File: src/rtl/axi_r_pkg.sv
// axi_r_pkg: shared types and constants for the slave-side AXI read engine
// Contents: burst_t (FIXED/INCR), resp_t (OKAY/SLVERR/DECERR),
//           r_beat_t packed R-beat {id, data, resp, last}, R_BEAT_W
package axi_r_pkg;
    typedef enum logic [1:0] {
        BURST_FIXED = 2'b00,
        BURST_INCR  = 2'b01
    } burst_t;
    typedef enum logic [1:0] {
        RESP_OKAY   = 2'b00,
        RESP_SLVERR = 2'b10,
        RESP_DECERR = 2'b11
    } resp_t;
    typedef struct packed {
        logic [7:0]  id;
        logic [31:0] data;
        resp_t       resp;
        logic        last;
    } r_beat_t;
    localparam int R_BEAT_W = 43;
endpackage

File: src/rtl/r_skid_reg.sv
// r_skid_reg: one-entry holding register that parks an R beat while the FIFO is full
// Ports: clk, rst (sync, active-high); i_load captures i_data and sets valid;
//        i_unload clears valid; o_valid/o_data expose the parked beat
module r_skid_reg
    import axi_r_pkg::*;
(
    input  logic    clk,
    input  logic    rst,
    input  logic    i_load,
    input  logic    i_unload,
    input  r_beat_t i_data,
    output logic    o_valid,
    output r_beat_t o_data
);
    logic    r_valid;
    r_beat_t r_data;
    always_ff @(posedge clk) begin
        if (rst)
            r_valid <= 1'b0;
        else if (i_load)
            r_valid <= 1'b1;
        else if (i_unload)
            r_valid <= 1'b0;
    end
    always_ff @(posedge clk) begin
        if (i_load)
            r_data <= i_data;
    end
    assign o_valid = r_valid;
    assign o_data  = r_data;
endmodule

File: src/rtl/axi_slave_read_engine.sv
// axi_slave_read_engine: AXI AR/R engine reading a 1-cycle SRAM into the R-channel CDC FIFO
// Ports: clk, rst (sync, active-high)
//        AR channel : i_arvalid, o_arready, i_arid, i_araddr, i_arlen, i_arsize, i_arburst
//        SRAM       : o_mem_cs, o_mem_addr, i_mem_rdata (valid the cycle after o_mem_cs)
//        FIFO write : o_r_wpush, o_r_wdata {rid, rdata, rresp, rlast}, i_r_wfull
module axi_slave_read_engine
    import axi_r_pkg::*;
#(
    parameter int          ID_W    = 8,
    parameter int          DATA_W  = 32,
    parameter int          MEM_AW  = 14,
    parameter logic [15:0] BASE_HI = 16'h0001
) (
    input  logic                clk,
    input  logic                rst,
    input  logic                i_arvalid,
    output logic                o_arready,
    input  logic [ID_W-1:0]     i_arid,
    input  logic [31:0]         i_araddr,
    input  logic [3:0]          i_arlen,
    input  logic [2:0]          i_arsize,
    input  logic [1:0]          i_arburst,
    output logic                o_mem_cs,
    output logic [MEM_AW-1:0]   o_mem_addr,
    input  logic [DATA_W-1:0]   i_mem_rdata,
    output logic                o_r_wpush,
    output logic [R_BEAT_W-1:0] o_r_wdata,
    input  logic                i_r_wfull
);
    localparam logic [1:0] S_IDLE  = 2'd0;
    localparam logic [1:0] S_BURST = 2'd1;
    localparam logic [1:0] S_DRAIN = 2'd2;
    localparam logic [1:0] S_ERR   = 2'd3;
    logic [1:0]        r_state;
    logic [ID_W-1:0]   r_id;
    logic [MEM_AW-1:0] r_addr;
    logic [4:0]        r_beats;
    logic [4:0]        r_issued;
    logic [4:0]        r_pushed;
    logic              r_incr;
    logic              r_rd_pend;
    resp_t             r_resp;
    logic              w_ar_hs;
    logic              w_hit;
    logic              w_ok;
    logic              w_issue;
    logic              w_hold_valid;
    logic              w_load;
    logic              w_unload;
    logic              w_push;
    logic              w_last_push;
    logic [4:0]        w_ret_idx;
    logic              w_unused_addr;
    r_beat_t           w_mem_beat;
    r_beat_t           w_err_beat;
    r_beat_t           w_hold_beat;
    r_beat_t           w_beat;
    assign w_unused_addr = ^i_araddr;
    assign o_arready = (r_state == S_IDLE) && !rst;
    assign w_ar_hs   = i_arvalid && o_arready;
    assign w_hit     = i_araddr[31:16] == BASE_HI;
    assign w_ok      = w_hit && (i_arsize == 3'b010) &&
                       (i_arburst == BURST_FIXED || i_arburst == BURST_INCR);
    // Stop issuing when a returning beat has nowhere to go, so hold never needs a second entry
    assign w_issue    = !rst && (r_state == S_BURST) && (r_issued < r_beats) &&
                        !w_hold_valid && !(r_rd_pend && i_r_wfull);
    assign o_mem_cs   = w_issue;
    assign o_mem_addr = r_addr;
    // A parked beat is always older than the one returning now
    assign w_ret_idx  = r_pushed + 5'(w_hold_valid);
    assign w_mem_beat = '{id: r_id, data: i_mem_rdata, resp: RESP_OKAY,
                          last: (w_ret_idx == r_beats - 5'd1)};
    assign w_err_beat = '{id: r_id, data: '0, resp: r_resp,
                          last: (r_pushed == r_beats - 5'd1)};
    assign w_load   = r_rd_pend && (w_hold_valid || i_r_wfull);
    assign w_unload = w_hold_valid && !i_r_wfull;
    assign w_push   = !rst && !i_r_wfull && ((r_state == S_ERR) || w_hold_valid || r_rd_pend);
    assign w_beat   = (r_state == S_ERR) ? w_err_beat : w_hold_valid ? w_hold_beat : w_mem_beat;
    assign w_last_push = w_push && (r_pushed == r_beats - 5'd1);
    assign o_r_wpush = w_push;
    assign o_r_wdata = w_beat;
    r_skid_reg u_hold (
        .clk      (clk),
        .rst      (rst),
        .i_load   (w_load),
        .i_unload (w_unload),
        .i_data   (w_mem_beat),
        .o_valid  (w_hold_valid),
        .o_data   (w_hold_beat)
    );
    always_ff @(posedge clk) begin
        if (rst) begin
            r_state   <= S_IDLE;
            r_issued  <= '0;
            r_pushed  <= '0;
            r_rd_pend <= 1'b0;
        end else begin
            r_rd_pend <= w_issue;
            if (w_ar_hs) begin
                r_state  <= w_ok ? S_BURST : S_ERR;
                r_id     <= i_arid;
                r_addr   <= i_araddr[MEM_AW+1:2];
                r_beats  <= {1'b0, i_arlen} + 5'd1;
                r_incr   <= i_arburst[0];
                r_resp   <= w_hit ? RESP_SLVERR : RESP_DECERR;
                r_issued <= '0;
                r_pushed <= '0;
            end
            if (w_issue) begin
                r_issued <= r_issued + 5'd1;
                if (r_incr)
                    r_addr <= r_addr + MEM_AW'(1);
                if (r_issued + 5'd1 == r_beats)
                    r_state <= S_DRAIN;
            end
            if (w_push)
                r_pushed <= r_pushed + 5'd1;
            if (w_last_push && (r_state == S_DRAIN || r_state == S_ERR))
                r_state <= S_IDLE;
        end
    end
endmodule

File: config.mk
export PLATFORM = asap7
export DESIGN_NAME = axi_slave_read_engine
export DESIGN_NICKNAME = d
export VERILOG_FILES = /design/src/rtl/axi_r_pkg.sv /design/src/rtl/r_skid_reg.sv /design/src/rtl/axi_slave_read_engine.sv
export SDC_FILE = /design/constraint.sdc
export NUM_CORES = 1
export LEC_CHECK = 0
export BUFFER_PORTS_ARGS = -buffer_cell BUFx2_ASAP7_75t_R
export CORE_MARGIN = 1
export CORE_UTILIZATION = 40
export CORNER = TC
export DETAILED_ROUTE_END_ITERATION = 8
export GPL_ROUTABILITY_DRIVEN = 0
export SLEW_MARGIN = 20
export SYNTH_ARGS = -nofsm -noshare
export SYNTH_HDL_FRONTEND = slang
export SYNTH_HIERARCHICAL = 1
export SYNTH_MINIMUM_KEEP_SIZE = 0
export SYNTH_SLANG_ARGS = --single-unit
File: constraint.sdc
# times in ps, capacitances in fF
create_clock -name clk -period 540 [get_ports clk]
set_input_delay 108 -clock clk [delete_from_list [all_inputs] [get_ports clk]]
set_output_delay 108 -clock clk [all_outputs]
set_load 1 [all_outputs]
Word level (Yosys, flattened, before mapping)
Cells that the tools add are included.
{"block": "word_totals", "regBits": 85, "input_bits": 85, "out_inout_bits": 60}
{"block": "classes", "addsub": 6, "n_lt_le_gt_ge": 1, "eq_ne": 9, "mux": 15, "bitwise_logic": 1, "n_reduce_logical": 31}
{"operator": "43-bit 2-to-1 mux", "count": 2}
{"operator": "14-bit 2-to-1 mux", "count": 3}
{"operator": "16-bit by 1-bit == test with 1-bit output (second input constant)", "count": 1}
{"operator": "5-bit == test", "count": 3}
{"operator": "1-bit logical AND", "count": 15}
{"operator": "5-bit 2-to-1 mux", "count": 3}
{"operator": "14-bit by 1-bit adder with 14-bit output (second input constant)", "count": 1}
{"operator": "5-bit by 1-bit adder with 5-bit output (second input constant)", "count": 2}
{"operator": "2-bit 2-to-1 mux", "count": 4}
{"operator": "2-bit nonzero test", "count": 3}
{"operator": "4-bit by 1-bit adder with 5-bit output (second input constant)", "count": 1}
{"operator": "5-bit by 1-bit adder with 5-bit output", "count": 1}
{"operator": "1-bit logical OR", "count": 5}
{"operator": "5-bit < comparator", "count": 1}
{"operator": "5-bit by 1-bit subtractor with 5-bit output (second input constant)", "count": 1}
{"operator": "2-bit by 1-bit == test with 1-bit output (second input constant)", "count": 2}
{"operator": "2-bit == test (second input constant)", "count": 2}
{"operator": "1-bit logical NOT", "count": 4}
{"operator": "2-bit logical NOT", "count": 2}
{"operator": "3-bit by 2-bit == test with 1-bit output (second input constant)", "count": 1}
{"operator": "1-bit 2-to-1 mux", "count": 3}
{"operator": "2-bit AND reduction", "count": 1}
{"operator": "2-bit OR reduction", "count": 1}
{"operator": "1-bit inverter", "count": 1}

Depth between registers and ports, before layout
Gate-level depths: netlist (run 1).
{"block": "logic_depth", "ltp_word": 7, "mapped_depth": 10, "mapped_depth_nobuf": 8}

Cells and area by module
The synthesis (run 1) kept the hierarchy.
{"mod": "axi_slave_read_engine", "instances": 1, "cells_per_inst": 474, "area_per_inst_um2": 52.153}
{"mod": "r_skid_reg", "instances": 1, "cells_per_inst": 187, "area_per_inst_um2": 24.815}

Worst setup path before layout (run 1)
No wires, ideal clock.
{"block": "synth_timing", "path_type": "input to output", "from": "input port rst", "to": "output port o_mem_cs", "t_arrival_ps": 244.8, "setup_slack_ps": 187.2, "path_stages": 5, "path_buffers": 0, "cell_sequence": "INVx1 -> AND4x1 -> AND2x2 -> OAI21x1 -> INVx2"}
{"block": "synth_via", "elab_chain_len": 5}
{"element": "start, declared", "line": "axi_slave_read_engine.sv:15", "source": "input logic rst,"}
{"element": "1-bit logical NOT", "line": "axi_slave_read_engine.sv:65", "source": "assign w_issue = !rst && (r_state == S_BURST) && (r_issued < r_beats) &&"}
{"element": "1-bit logical AND (3 in series)", "line": "axi_slave_read_engine.sv:65"}
{"element": "1-bit logical AND", "line": "axi_slave_read_engine.sv:66", "source": "!w_hold_valid && !(r_rd_pend && i_r_wfull);"}
{"element": "end, declared", "line": "axi_slave_read_engine.sv:23", "source": "output logic o_mem_cs,"}
No other way between the ends.

Final worst setup path (run 1)
{"block": "layout_timing", "from": "register r_state[0]", "to": "output port o_r_wpush"}
{"block": "layout_via", "elab_chain_len": 4}
{"element": "start, declared", "line": "axi_slave_read_engine.sv:34", "source": "logic [1:0] r_state;"}
{"element": "start signal, assigned", "line": "axi_slave_read_engine.sv:100", "source": "r_state <= w_ok ? S_BURST : S_ERR;"}
{"element": "2-bit == test", "line": "axi_slave_read_engine.sv:77", "source": "assign w_push = !rst && !i_r_wfull && ((r_state == S_ERR) || w_hold_valid || r_rd_pend);"}
{"element": "1-bit logical OR (2 in series)", "line": "axi_slave_read_engine.sv:77"}
{"element": "1-bit logical AND", "line": "axi_slave_read_engine.sv:77"}
{"element": "end, declared", "line": "axi_slave_read_engine.sv:26", "source": "output logic o_r_wpush,"}
No other way between the ends.

==> impl_results.rst, run 1 <==
.. list-table::
   :header-rows: 1

   * - Metric
     - Value
   * - Die Wd
     - 15.87 um
   * - Fraction of layout cells with a size suffix above 1
     - 41.76%
   * - Skew final
     - 4.926 ps
   * - Hold Slack
     - 52.77 ps
   * - Proportion of total power due to net switching
     - 31.68%
   * - Fin worst setup slack
     - roughly 70 ps
   * - Number of nets in the layout
     - 863
   * - Sequential area share after synthesis
     - 32.58%
   * - Worst skew pair latency
     - 65 ps
   * - Number of max-slew violations in the final report
     - 0
   * - Max H-tree Level
     - 3
   * - Slowest stage cell, crit path
     - OR2x2_ASAP7_75t_R
   * - # Post-CTS Setup Buffers
     - 0
   * - Per-instance average area after synthesis
     - between 0.1 and 0.15 sq um
   * - Worst reg2reg setup slack
     - 179 ps
   * - Input/output buffers
     - about 140
   * - Flip-flop and latch count after synthesis
     - 86
   * - Top fanout value on the critical path
     - 44
   * - Die outline height
     - 15.87 um
   * - CP arrival
     - 362 ps
   * - Vias per cell
     - about 6.7
   * - First-pass GRT wire length
     - around 2700 um
   * - Normalized max-slew margin
     - 44.69%
   * - List of most frequent post-synthesis cells
     - 88 x INVx1_ASAP7_75t_R, 86 x AO21x1_ASAP7_75t_R, 86 x DFFHQNx1_ASAP7_75t_R, 76 x AND2x2_ASAP7_75t_R, 56 x NOR2x1_ASAP7_75t_R
   * - Post-cts hold buffer count
     - 0
   * - Top-level I/O count
     - approximately 150
   * - Router iterations before antenna repair
     - 4
   * - Critical Path Start Type
     - flop
   * - P_int
     - 0.4452 mW
   * - Maxcap violations
     - 0
   * - Clock power frac
     - 17.0%
   * - Buf/Inv on CP
     - 2
   * - RSZ-0062 raised after global routing
     - no
   * - Run status
     - finished, final reports clean
   * - Worst-case clock buffer depth
     - 2
   * - Number of buffers added by the clock tree synthesis step
     - 9
   * - Worst-Margin Slew
     - 177.0 ps
   * - Worst path top cell family by delay
     - simple AND/OR/NAND/NOR gates
   * - Critical path cell sequence
     - OR2x2 -> AND3x1 -> OR3x1 -> INVx2 -> BUFx2
   * - Final hold violations
     - 0
   * - Power per unit of standard cell area
     - about 7400 mW/mm^2
   * - Crit path largest cell delay
     - a little under 80 ps
   * - Start-to-end type of the worst setup path
     - reg2out
   * - Setup slack at placement
     - 111.7 ps
   * - Number of clock sinks seen by CTS
     - between 80 and 90
   * - Basic-gate share of the synthesized area counting and, or, nand and nor cells
     - 27.87%
   * - Synthesized instance count
     - 661
   * - Ant. Diodes
     - 0
   * - Share of synthesized flip-flops with an asynchronous set or reset
     - 0%
   * - Placeable core region
     - 190.4 sq um
   * - Dominant combinational cell family by area after synthesis
     - simple AND/OR/NAND/NOR gates
   * - Total Routed Length
     - 1670 um
   * - Post-synthesis cell area
     - 76.97 sq um
   * - Number of gates on the worst path with buffers counted
     - 5
   * - Final critical delay including setup and external delays
     - 469.9 ps
   * - Aggregate negative setup slack
     - 0 ps
   * - Die area
     - 251.9 sq um
   * - Crit Reg-Reg Startpoint
     - u_hold/o_valid
   * - Max VDD drop
     - 1.860 mV
   * - DRC marker count from the first detailed-route iteration
     - 143
   * - Root Buffer Master
     - BUFx4_ASAP7_75t_R
   * - Detailed placement HPWL
     - 1210 um
   * - Most repeated cell in the gate-level netlist after synthesis
     - INVx1_ASAP7_75t_R
   * - Count of warnings emitted by yosys
     - 33
   * - Std cell rows
     - between 50 and 60
   * - Hold Path End
     - o_mem_addr[13]
   * - Maximum number of pins on one net before global-route repair
     - 88
   * - Leading register cell type out of synthesis
     - DFFHQNx1_ASAP7_75t_R
   * - Antenna violation net count after detailed routing
     - 0
   * - Final period utilization
     - 87.01%
   * - Leading area contributor after synthesis
     - DFFHQNx1_ASAP7_75t_R
   * - Number of distinct library cell variants in the gate-level netlist after synthesis
     - 41
   * - WHS Path Cells
     - 1
   * - Critical R2R Capture
     - u_hold/o_data[13]
   * - Type of destination of the critical path
     - output pin
   * - Length in cells of the worst reg-to-reg path
     - 6
   * - Final routed DRC violation total
     - 0
   * - Switching pwr
     - 0.2064 mW
   * - Fraction of power consumed by sequential logic
     - 50.3%
   * - Vias in the first global route
     - 5746
   * - Post-synthesis to final-layout area growth
     - 14.43%
   * - Top cell type's share of synthesized area
     - between 30% and 40%
   * - Adder-cell share of the synthesized area
     - 0%
   * - Total via count in the routed design
     - 5923
   * - Static Leak
     - 75.82 nW
   * - Initial standard-cell utilization of the core
     - 40.43%
   * - Layout filler cell count
     - 1049
   * - Final number of setup-violating endpoints
     - 0
   * - Fraction of the mapped netlist area in compound gates
     - between 20 and 25%
   * - Combinational Power Share
     - 32.8%
   * - Gr usage total
     - roughly 8%
   * - Wire length per cell
     - 1.887 um
   * - Data required time at the worst endpoint
     - between 400 and 500 ps
   * - Leading post-synthesis cells by cell area
     - DFFHQNx1_ASAP7_75t_R 33%, AO21x1_ASAP7_75t_R 9.8%, AND2x2_ASAP7_75t_R 8.6%, NOR2x1_ASAP7_75t_R 6.4%, INVx1_ASAP7_75t_R 5.0%
   * - HP Start
     - o_mem_addr[13]
   * - Maximum operating frequency
     - between 2000 and 2500 MHz
   * - CTS tree
     - built
   * - Tightest Hold Check Type
     - reg2reg
   * - XOR/XNOR share of the synthesized area
     - 3.751%
   * - Resized cells post-CTS
     - 0
   * - Clock transition time at the flip-flop clock pins of the worst setup and hold paths
     - 29 ps
   * - Total grt overflow
     - 0
## metal layers
layer	GRT usage, %	wire (um)	vias to the layer above
M7	0	0	-
M6	0	0	0
M4	3.153	168	86
M1	-	-	2427
M5	2.567	71	0
M2	18.52	669	3096
M3	15.80	761	314
## kinds of logic after synthesis
kind of cell | after synthesis
buffers and inverters | 133
other | 1
XOR/XNOR | 18
flip-flops | 86
AO/OA/AOI/OAI | 185
AND/OR/NAND/NOR | 238
## power by group through the flow
stage,Combinational (mW),Clock [mW],Sequential [mW]
after floorplan,0.178,0,0.326
after detailed placement,0.213,0,0.336
final,0.214,0.111,0.328
after global placement,0.210,0,0.335
after CTS,0.215,0.113,0.328
after global routing,0.226,0.119,0.332
## sequential cells by signal (all words and copies together), names as in the netlist
register / cells
u_hold/o_data: 43
o_mem_addr: 14
r_id: 8
r_beats: 5
r_issued: 5
r_pushed: 5
r_state: 2
r_incr: 1
r_rd_pend: 1
r_resp: 1
u_hold/o_valid: 1
## stage by stage
step / instance area [sq um] / power (mW) / util [%] / cells
after detailed placement: 86.52 / 0.5493 / 45.45 / 869
after global routing: 88.08 / 0.6764 / 46.27 / 885
final: 88.08 / 0.6517 / 46.27 / 885
after CTS: 88.08 / 0.6548 / 46.27 / 885
after global placement: 86.52 / 0.5453 / 45.45 / 869
after floorplan: 77.01 / 0.5039 / - / 662
## how the worst max path moves through the flow
stage	from	end	slack, ps
floorplan	rst	o_mem_cs	187
global placement	rst	o_mem_cs	112
detailed placement	rst	o_mem_cs	112
CTS	r_state[0]	o_r_wpush	65
global route	r_state[0]	o_r_wpush	50
finish	r_state[0]	o_r_wpush	70
## placed cells by master (no fill, tap or decap), types with 2 or more instances in the layout
cell / n
BUFx4_ASAP7_75t_R: 9
OAI21x1_ASAP7_75t_R: 4
NAND3x1_ASAP7_75t_R: 2
NAND2x1_ASAP7_75t_R: 15
OR4x2_ASAP7_75t_R: 2
AO32x1_ASAP7_75t_R: 8
OA211x2_ASAP7_75t_R: 5
BUFx2_ASAP7_75t_R: 144
INVx1_ASAP7_75t_R: 88
AOI211x1_ASAP7_75t_R: 2
OR4x1_ASAP7_75t_R: 9
INVx5_ASAP7_75t_R: 3
AO221x1_ASAP7_75t_R: 4
OR5x1_ASAP7_75t_R: 2
AO21x2_ASAP7_75t_R: 30
INVx2_ASAP7_75t_R: 2
AOI21x1_ASAP7_75t_R: 12
BUFx3_ASAP7_75t_R: 5
AO22x1_ASAP7_75t_R: 6
OA21x2_ASAP7_75t_R: 17
TIELOx1_ASAP7_75t_R: 2
NOR2x1_ASAP7_75t_R: 56
AND4x1_ASAP7_75t_R: 8
AO21x1_ASAP7_75t_R: 86
XOR2x2_ASAP7_75t_R: 5
XNOR2x2_ASAP7_75t_R: 13
OR2x2_ASAP7_75t_R: 6
OA22x2_ASAP7_75t_R: 2
DFFHQNx1_ASAP7_75t_R: 86
AND2x2_ASAP7_75t_R: 76
OR3x1_ASAP7_75t_R: 16
AND3x1_ASAP7_75t_R: 43
AOI22x1_ASAP7_75t_R: 5
## layout make-up
type                       instances  area [sq um]  share of cell area, %
clock buffer                      12         1.181                  1.341
sequential                        86         25.08                  28.47
timing repair buffer             148         10.94                  12.42
tap                              102         2.974                  3.377
clock inverter                     4        0.3791                 0.4304
tie                                2       0.08748                0.09932
multi-input combinational        441         43.48                  49.36
inverter                          90         3.966                  4.503
Note: power is estimated with default switching activity, not from simulation.
==> inputs of run 2 (changes only) <==
- CORE_UTILIZATION: 40 -> 50
- PLACE_DENSITY: default -> 0.76
==> impl_results.rst, run 2 (synthesized netlist as in run 1, its figures left out) <==
.. list-table::
   :header-rows: 1

   * - Metric
     - Value
   * - Run status
     - finished, final reports clean (unchanged)
   * - Maximum number of pins on one net before global-route repair
     - 51 (was 88)
   * - Total grt overflow
     - 0 (unchanged)
   * - Number of clock sinks seen by CTS
     - 86 (unchanged)
   * - Type of destination of the critical path
     - output pin (unchanged)
   * - Final routed DRC violation total
     - 0 (unchanged)
   * - Leading cell type in the layout, fill and taps excluded
     - BUFx2_ASAP7_75t_R (unchanged)
   * - Antenna violation net count after detailed routing
     - 0 (unchanged)
   * - Total via count in the routed design
     - 5877 (was 5923)
   * - Number of flip-flops in the largest register
     - 43 (unchanged)
   * - Std cell rows
     - 45 (was 51)
   * - Number of max-slew violations in the final report
     - 0 (unchanged)
   * - Top fanout value on the critical path
     - 50 (was 44)
   * - Router iterations before antenna repair
     - 4 (unchanged)
   * - M2 Wirelength
     - 607 um (was 669 um)
   * - Clock transition time at the flip-flop clock pins of the worst setup and hold paths
     - 24 ps (was 29 ps)
   * - Worst-Margin Slew
     - 155.3 ps (was 177.0 ps)
   * - Die outline height
     - 14.41 um (was 15.87 um)
   * - Final period utilization
     - 87.85% (was 87.01%)
   * - Vias per cell
     - 6.747 (was 6.693)
   * - Fin worst setup slack
     - 65.60 ps (was 70.14 ps)
   * - Worst-case clock buffer depth
     - 2 (unchanged)
   * - Total Routed Length
     - 1579 um (was 1670 um)
   * - Power per unit of standard cell area
     - 7423 mW/mm^2 (was 7400 mW/mm^2)
   * - Placeable core region
     - 150.2 sq um (was 190.4 sq um)
   * - Die area
     - 207.6 sq um (was 251.9 sq um)
   * - Die Wd
     - 14.41 um (was 15.87 um)
   * - Skew final
     - 4.762 ps (was 4.926 ps)
   * - Post-synthesis to final-layout area growth
     - 13.96% (was 14.43%)
   * - Tightest Hold Check Type
     - reg2reg (unchanged)
   * - Resized cells post-CTS
     - 0 (unchanged)
   * - Maximum operating frequency
     - 2108 MHz (was 2128 MHz)
   * - Initial standard-cell utilization of the core
     - 51.23% (was 40.43%)
   * - Input/output buffers
     - 142 (unchanged)
   * - Final critical delay including setup and external delays
     - 474.4 ps (was 469.9 ps)
   * - Most frequent cells in the layout
     - 143 x BUFx2_ASAP7_75t_R, 88 x INVx1_ASAP7_75t_R, 86 x AO21x1_ASAP7_75t_R, 86 x DFFHQNx1_ASAP7_75t_R, 76 x AND2x2_ASAP7_75t_R (was 144 x BUFx2_ASAP7_75t_R, 88 x INVx1_ASAP7_75t_R, 86 x AO21x1_ASAP7_75t_R, 86 x DFFHQNx1_ASAP7_75t_R, 76 x AND2x2_ASAP7_75t_R)
   * - CTS tree
     - built (unchanged)
   * - CP arrival
     - 366 ps (was 362 ps)
   * - Final number of setup-violating endpoints
     - 0 (unchanged)
   * - Number of buffers added by the clock tree synthesis step
     - 9 (unchanged)
   * - RSZ-0062 raised after global routing
     - no (unchanged)
   * - Max VDD drop
     - 2.062 mV (was 1.860 mV)
   * - First-pass GRT wire length
     - 2568 um (was 2668 um)
   * - Normalized max-slew margin
     - 51.45% (was 44.69%)
   * - Start-to-end type of the worst setup path
     - reg2out (unchanged)
   * - Number of nets in the layout
     - 863 (unchanged)
   * - Gr usage total
     - 9.349% (was 8.178%)
   * - Data required time at the worst endpoint
     - 432 ps (about the same)
   * - Critical Path Start Type
     - flop (unchanged)
   * - Max H-tree Level
     - 3 (unchanged)
   * - Worst skew pair latency
     - 66 ps (was 65 ps)
   * - Setup slack at placement
     - 86.93 ps (was 111.7 ps)
   * - Detailed placement HPWL
     - 1187 um (was 1210 um)
   * - Wire length on M4
     - 136 um (was 168 um)
   * - Aggregate negative setup slack
     - 0 ps (unchanged)
   * - Wire length per cell
     - 1.813 um (was 1.887 um)
   * - Fraction of layout cells with a size suffix above 1
     - 41.61% (was 41.76%)
   * - Ant. Diodes
     - 0 (unchanged)
   * - Root Buffer Master
     - BUFx4_ASAP7_75t_R (unchanged)
   * - Final hold violations
     - 0 (unchanged)
   * - DRC marker count from the first detailed-route iteration
     - 157 (was 143)
   * - Top-level I/O count
     - 145 (unchanged)
   * - Post-cts hold buffer count
     - 0 (unchanged)
   * - Vias in the first global route
     - 5855 (was 5746)
   * - Static Leak
     - 75.96 nW (was 75.82 nW)
   * - Maxcap violations
     - 0 (unchanged)
   * - # Post-CTS Setup Buffers
     - 0 (unchanged)
   * - M3 routed wirelength
     - 740 um (was 761 um)
-- run 2: worst max-delay path, cell delays in order (launching register included) --
cell                  delay [ps]
DFFHQNx1_ASAP7_75t_R          58
INVx1_ASAP7_75t_R             17
BUFx3_ASAP7_75t_R             59
XNOR2x2_ASAP7_75t_R           45
AO21x1_ASAP7_75t_R            19
AO21x1_ASAP7_75t_R            22
AND4x1_ASAP7_75t_R            31
OA22x2_ASAP7_75t_R            24
BUFx2_ASAP7_75t_R             20
-- run 2: stage by stage --
step | power (mW) | area [sq um] | std cells | hold slack (ps) | util, %
after floorplan | 0.5039 | 77.01 | 662 | 50.67 | -
after global placement | 0.5436 | 86.17 | 857 | 51.87 | 57.35
after detailed placement | 0.5487 | 86.17 | 857 | 52.42 | 57.35
after CTS | 0.6533 | 87.71 | 871 | 52.74 | 58.38
after global routing | 0.6740 | 87.71 | 871 | 56.02 | 58.38
final | 0.6511 | 87.71 | 871 | 52.94 | 58.38
-- run 2: final timing paths --
check,endpoint,cells past startpoint,slack [ps],start
worst min register to register,o_mem_addr[13],1,53,o_mem_addr[13]
worst max-delay path,o_r_wdata[0],8,66,u_hold/o_valid
worst max register to register,r_pushed[1],6,199,r_state[0]
worst min-delay path,o_mem_addr[13],1,53,o_mem_addr[13]
-- run 2: area by class of cell --
class                      count  area, sq um
multi-input combinational    441        43.48
clock buffer                  14        1.545
sequential                    86        25.08
fill                         830        62.53
timing repair buffer         148        10.94
inverter                      90        3.966
tie                            2      0.08748
tap                           90        2.624
-- run 2: layer usage --
layer,vias up,global-route usage (%),part of all wire [%]
M7,-,0,0
M6,0,0,0
M5,0,4.540,6.0
M4,100,2.918,8.6
M3,334,18.44,47
M2,3018,19.79,38
M1,2425,-,-
-- run 2: report_power, final --
group          internal, mW  switching, mW
Combinational         0.121         0.0915
Sequential            0.283         0.0453
Clock                0.0497         0.0605
==> inputs of run 3 (changes only) <==
- PLACE_DENSITY: 0.76 -> 0.79
- clock period: 540 -> 431 ps (I/O delays scaled with it)
==> impl_results.rst, run 3 (synthesized netlist as in run 1, its figures left out) <==
.. list-table::
   :header-rows: 1

   * - Metric
     - Value
   * - Fraction of power consumed by sequential logic
     - 46.6% (was 50.4%)
   * - Critical Path Start Type
     - flop (unchanged)
   * - DRC marker count from the first detailed-route iteration
     - 75 (was 157)
   * - Run status
     - finished, final reports clean (unchanged)
   * - Gr usage total
     - 9.308% (was 9.349%)
   * - Max VDD drop
     - 2.899 mV (was 2.062 mV)
   * - Input/output buffers
     - 142 (unchanged)
   * - Normalized max-slew margin
     - 35.30% (was 51.45%)
   * - Maxcap violations
     - 0 (unchanged)
   * - Total via count in the routed design
     - 5881 (was 5877)
   * - Die area
     - 207.6 sq um (unchanged)
   * - First-pass GRT wire length
     - 2579 um (was 2568 um)
   * - Critical path cell sequence
     - OR4x1 -> OR2x2 -> XNOR2x2 -> AND4x1 -> OA22x2 -> BUFx3 (was INVx1 -> BUFx3 -> XNOR2x2 -> AO21x1 -> AO21x1 -> AND4x1 -> OA22x2 -> BUFx2)
   * - P_int
     - 0.6128 mW (was 0.4538 mW)
   * - Combinational Power Share
     - 31.5% (was 32.7%)
   * - Post-synthesis to final-layout area growth
     - 16.54% (was 13.96%)
   * - Top fanout value on the critical path
     - 8 (was 50)
   * - Final hold violations
     - 0 (unchanged)
   * - Ant. Diodes
     - 0 (unchanged)
   * - Setup slack at placement
     - 49.94 ps (was 86.93 ps)
   * - Worst-Margin Slew
     - 207.1 ps (was 155.3 ps)
   * - Top-level I/O count
     - 145 (unchanged)
   * - Crit path largest cell delay
     - 84 ps (was 59 ps)
   * - Router iterations before antenna repair
     - 4 (unchanged)
   * - Multi-input combinational cell area
     - 43.59 sq um (was 43.48 sq um)
   * - Die Wd
     - 14.41 um (unchanged)
   * - Slowest stage cell, crit path
     - DFFHQNx2_ASAP7_75t_R (was BUFx3_ASAP7_75t_R)
   * - Total grt overflow
     - 0 (unchanged)
   * - Root Buffer Master
     - BUFx4_ASAP7_75t_R (unchanged)
   * - Maximum operating frequency
     - between 2000 and 2500 MHz
   * - Leading cell type in the layout, fill and taps excluded
     - BUFx2_ASAP7_75t_R (unchanged)
   * - Summed area of non-filler cells in the final layout
     - 89.70 sq um (was 87.71 sq um)
   * - Std cell rows
     - 45 (unchanged)
   * - Clock power frac
     - 21.9% (was 16.9%)
   * - Final routed DRC violation total
     - 0 (unchanged)
   * - Layout filler cell count
     - 780 (was 830)
   * - Number of max-slew violations in the final report
     - 0 (unchanged)
   * - Type of destination of the critical path
     - output pin (unchanged)
   * - Final period utilization
     - 97.37%
   * - Final number of setup-violating endpoints
     - 0 (unchanged)
   * - Number of nets in the layout
     - 873 (was 863)
   * - Start-to-end type of the worst setup path
     - reg2out (unchanged)
   * - Wire length per cell
     - 1.794 um (was 1.813 um)
   * - Power per unit of standard cell area
     - 9761 mW/mm^2 (was 7423 mW/mm^2)
   * - Number of flip-flops in the largest register
     - 43 (unchanged)
   * - Detailed placement HPWL
     - 1185 um (was 1187 um)
   * - Die outline height
     - 14.41 um (unchanged)
   * - Number of buffers added by the clock tree synthesis step
     - 9 (unchanged)
   * - Fin worst setup slack
     - 11.35 ps (was 65.60 ps)
   * - Placed cell areas
     - 86.43 sq um (was 86.17 sq um)
   * - Worst-case clock buffer depth
     - 2 (unchanged)
   * - CTS tree
     - built (unchanged)
   * - Max H-tree Level
     - 3 (unchanged)
   * - Most frequent cells in the layout
     - 141 x BUFx2_ASAP7_75t_R, 86 x INVx1_ASAP7_75t_R, 86 x AO21x1_ASAP7_75t_R, 82 x DFFHQNx1_ASAP7_75t_R, 76 x AND2x2_ASAP7_75t_R (was 143 x BUFx2_ASAP7_75t_R, 88 x INVx1_ASAP7_75t_R, 86 x AO21x1_ASAP7_75t_R, 86 x DFFHQNx1_ASAP7_75t_R, 76 x AND2x2_ASAP7_75t_R)
   * - Data required time at the worst endpoint
     - 345 ps (was 432 ps)
   * - Static Leak
     - 79.48 nW (was 75.96 nW)
   * - Worst skew pair latency
     - 66 ps (about the same)
   * - Number of clock sinks seen by CTS
     - 86 (unchanged)
   * - Switching pwr
     - 0.2626 mW (was 0.1972 mW)
   * - Antenna violation net count after detailed routing
     - 0 (unchanged)
   * - Vias per cell
     - 6.660 (was 6.747)
   * - Vias in the first global route
     - 5862 (was 5855)
   * - Final critical delay including setup and external delays
     - 419.6 ps
   * - Fraction of layout cells with a size suffix above 1
     - 43.63% (was 41.61%)
   * - Initial standard-cell utilization of the core
     - 51.23% (unchanged)
   * - Placeable core region
     - 150.2 sq um (unchanged)
   * - RSZ-0062 raised after global routing
     - no (unchanged)
   * - Maximum number of pins on one net before global-route repair
     - 88 (was 51)
   * - Area used by sequential logic in the layout
     - 25.14 sq um (was 25.08 sq um)
   * - Skew final
     - 4.923 ps (was 4.762 ps)
   * - Clock transition time at the flip-flop clock pins of the worst setup and hold paths
     - 29 ps (was 24 ps)
   * - Tightest Hold Check Type
     - in2reg (was reg2reg)
   * - Proportion of total power due to net switching
     - 30.00% (was 30.29%)
   * - CP arrival
     - 333 ps (was 366 ps)
   * - Post-cts hold buffer count
     - 0 (unchanged)
   * - Total Routed Length
     - 1584 um (was 1579 um)
[run 3: cell count changes in the layout (fill, tap and decap cells not counted), sizes merged]
cell,previous run,this run
BUF,162,171
INV,90,93
[run 3: final cells by class]
class	instances	area share, %
Clock buffer	13	2.357
Clock inverter	3	0.3576
Inverter	90	4.454
Multi-Input combinational cell	441	48.60
Sequential cell	86	28.02
Tap cell	90	2.926
Tie cell	2	0.09753
Timing Repair Buffer	158	13.18
[run 3: stage by stage]
stage / hold slack [ps] / utilization, % / TNS (ps) / cells / total power [mW]
after global routing: 32.50 / 59.70 / 0 / 883 / 0.9038
after CTS: 35.59 / 59.19 / -2.385 / 876 / 0.8739
after detailed placement: 52.36 / 57.53 / 0 / 860 / 0.6889
after floorplan: 50.67 / - / 0 / 662 / 0.6313
after global placement: 52.29 / 57.53 / 0 / 860 / 0.6819
final: 37.48 / 59.70 / 0 / 883 / 0.8755
[run 3: worst max-delay path, delay by kind of cell, from the launching register on]
kind / cells / cell delay (ps)
xor gates and xnor gates: 1 / 29
buffers and inverters: 1 / 17
DFF: 1 / 84
and+or+nand+nor: 3 / 113
AOI/OAI and AO/OA: 1 / 23
[run 3: per-layer routing]
| layer | up-vias | wire [um] | GRT usage [%] |
|---|---|---|---|
| M7 | - | 0 | 0 |
| M5 | 2 | 82 | 3.968 |
| M2 | 3001 | 599 | 20.20 |
| M4 | 89 | 162 | 3.107 |
| M3 | 342 | 739 | 18.18 |
| M6 | 0 | 0 | 0 |
| M1 | 2447 | - | - |
[run 3: power by group through the flow]
| stage | logic, mW | clock network [mW] | registers, mW |
|---|---|---|---|
| floorplan | 0.223 | 0 | 0.408 |
| global placement | 0.265 | 0 | 0.417 |
| detailed placement | 0.269 | 0 | 0.419 |
| CTS | 0.271 | 0.194 | 0.409 |
| global route | 0.292 | 0.200 | 0.412 |
| finish | 0.276 | 0.192 | 0.408 |
[run 3: timing repair]
item,4_1_cts,5_1_grt
setup endpoints to repair,2,11
resized for setup,5,6
pin swaps,2,0
setup buffers,0,7
[run 3: final timing paths]
kind / cells after the start / slack [ps] / start / end
setup / recovery: 6 / 11 / r_pushed[0] / o_r_wdata[0]
setup reg to reg: 6 / 66 / u_hold/o_valid / u_hold/o_data[13]
hold / removal: 2 / 37 / i_mem_rdata[2] / u_hold/o_data[5]
hold reg to reg: 1 / 52 / o_mem_addr[13] / o_mem_addr[13]
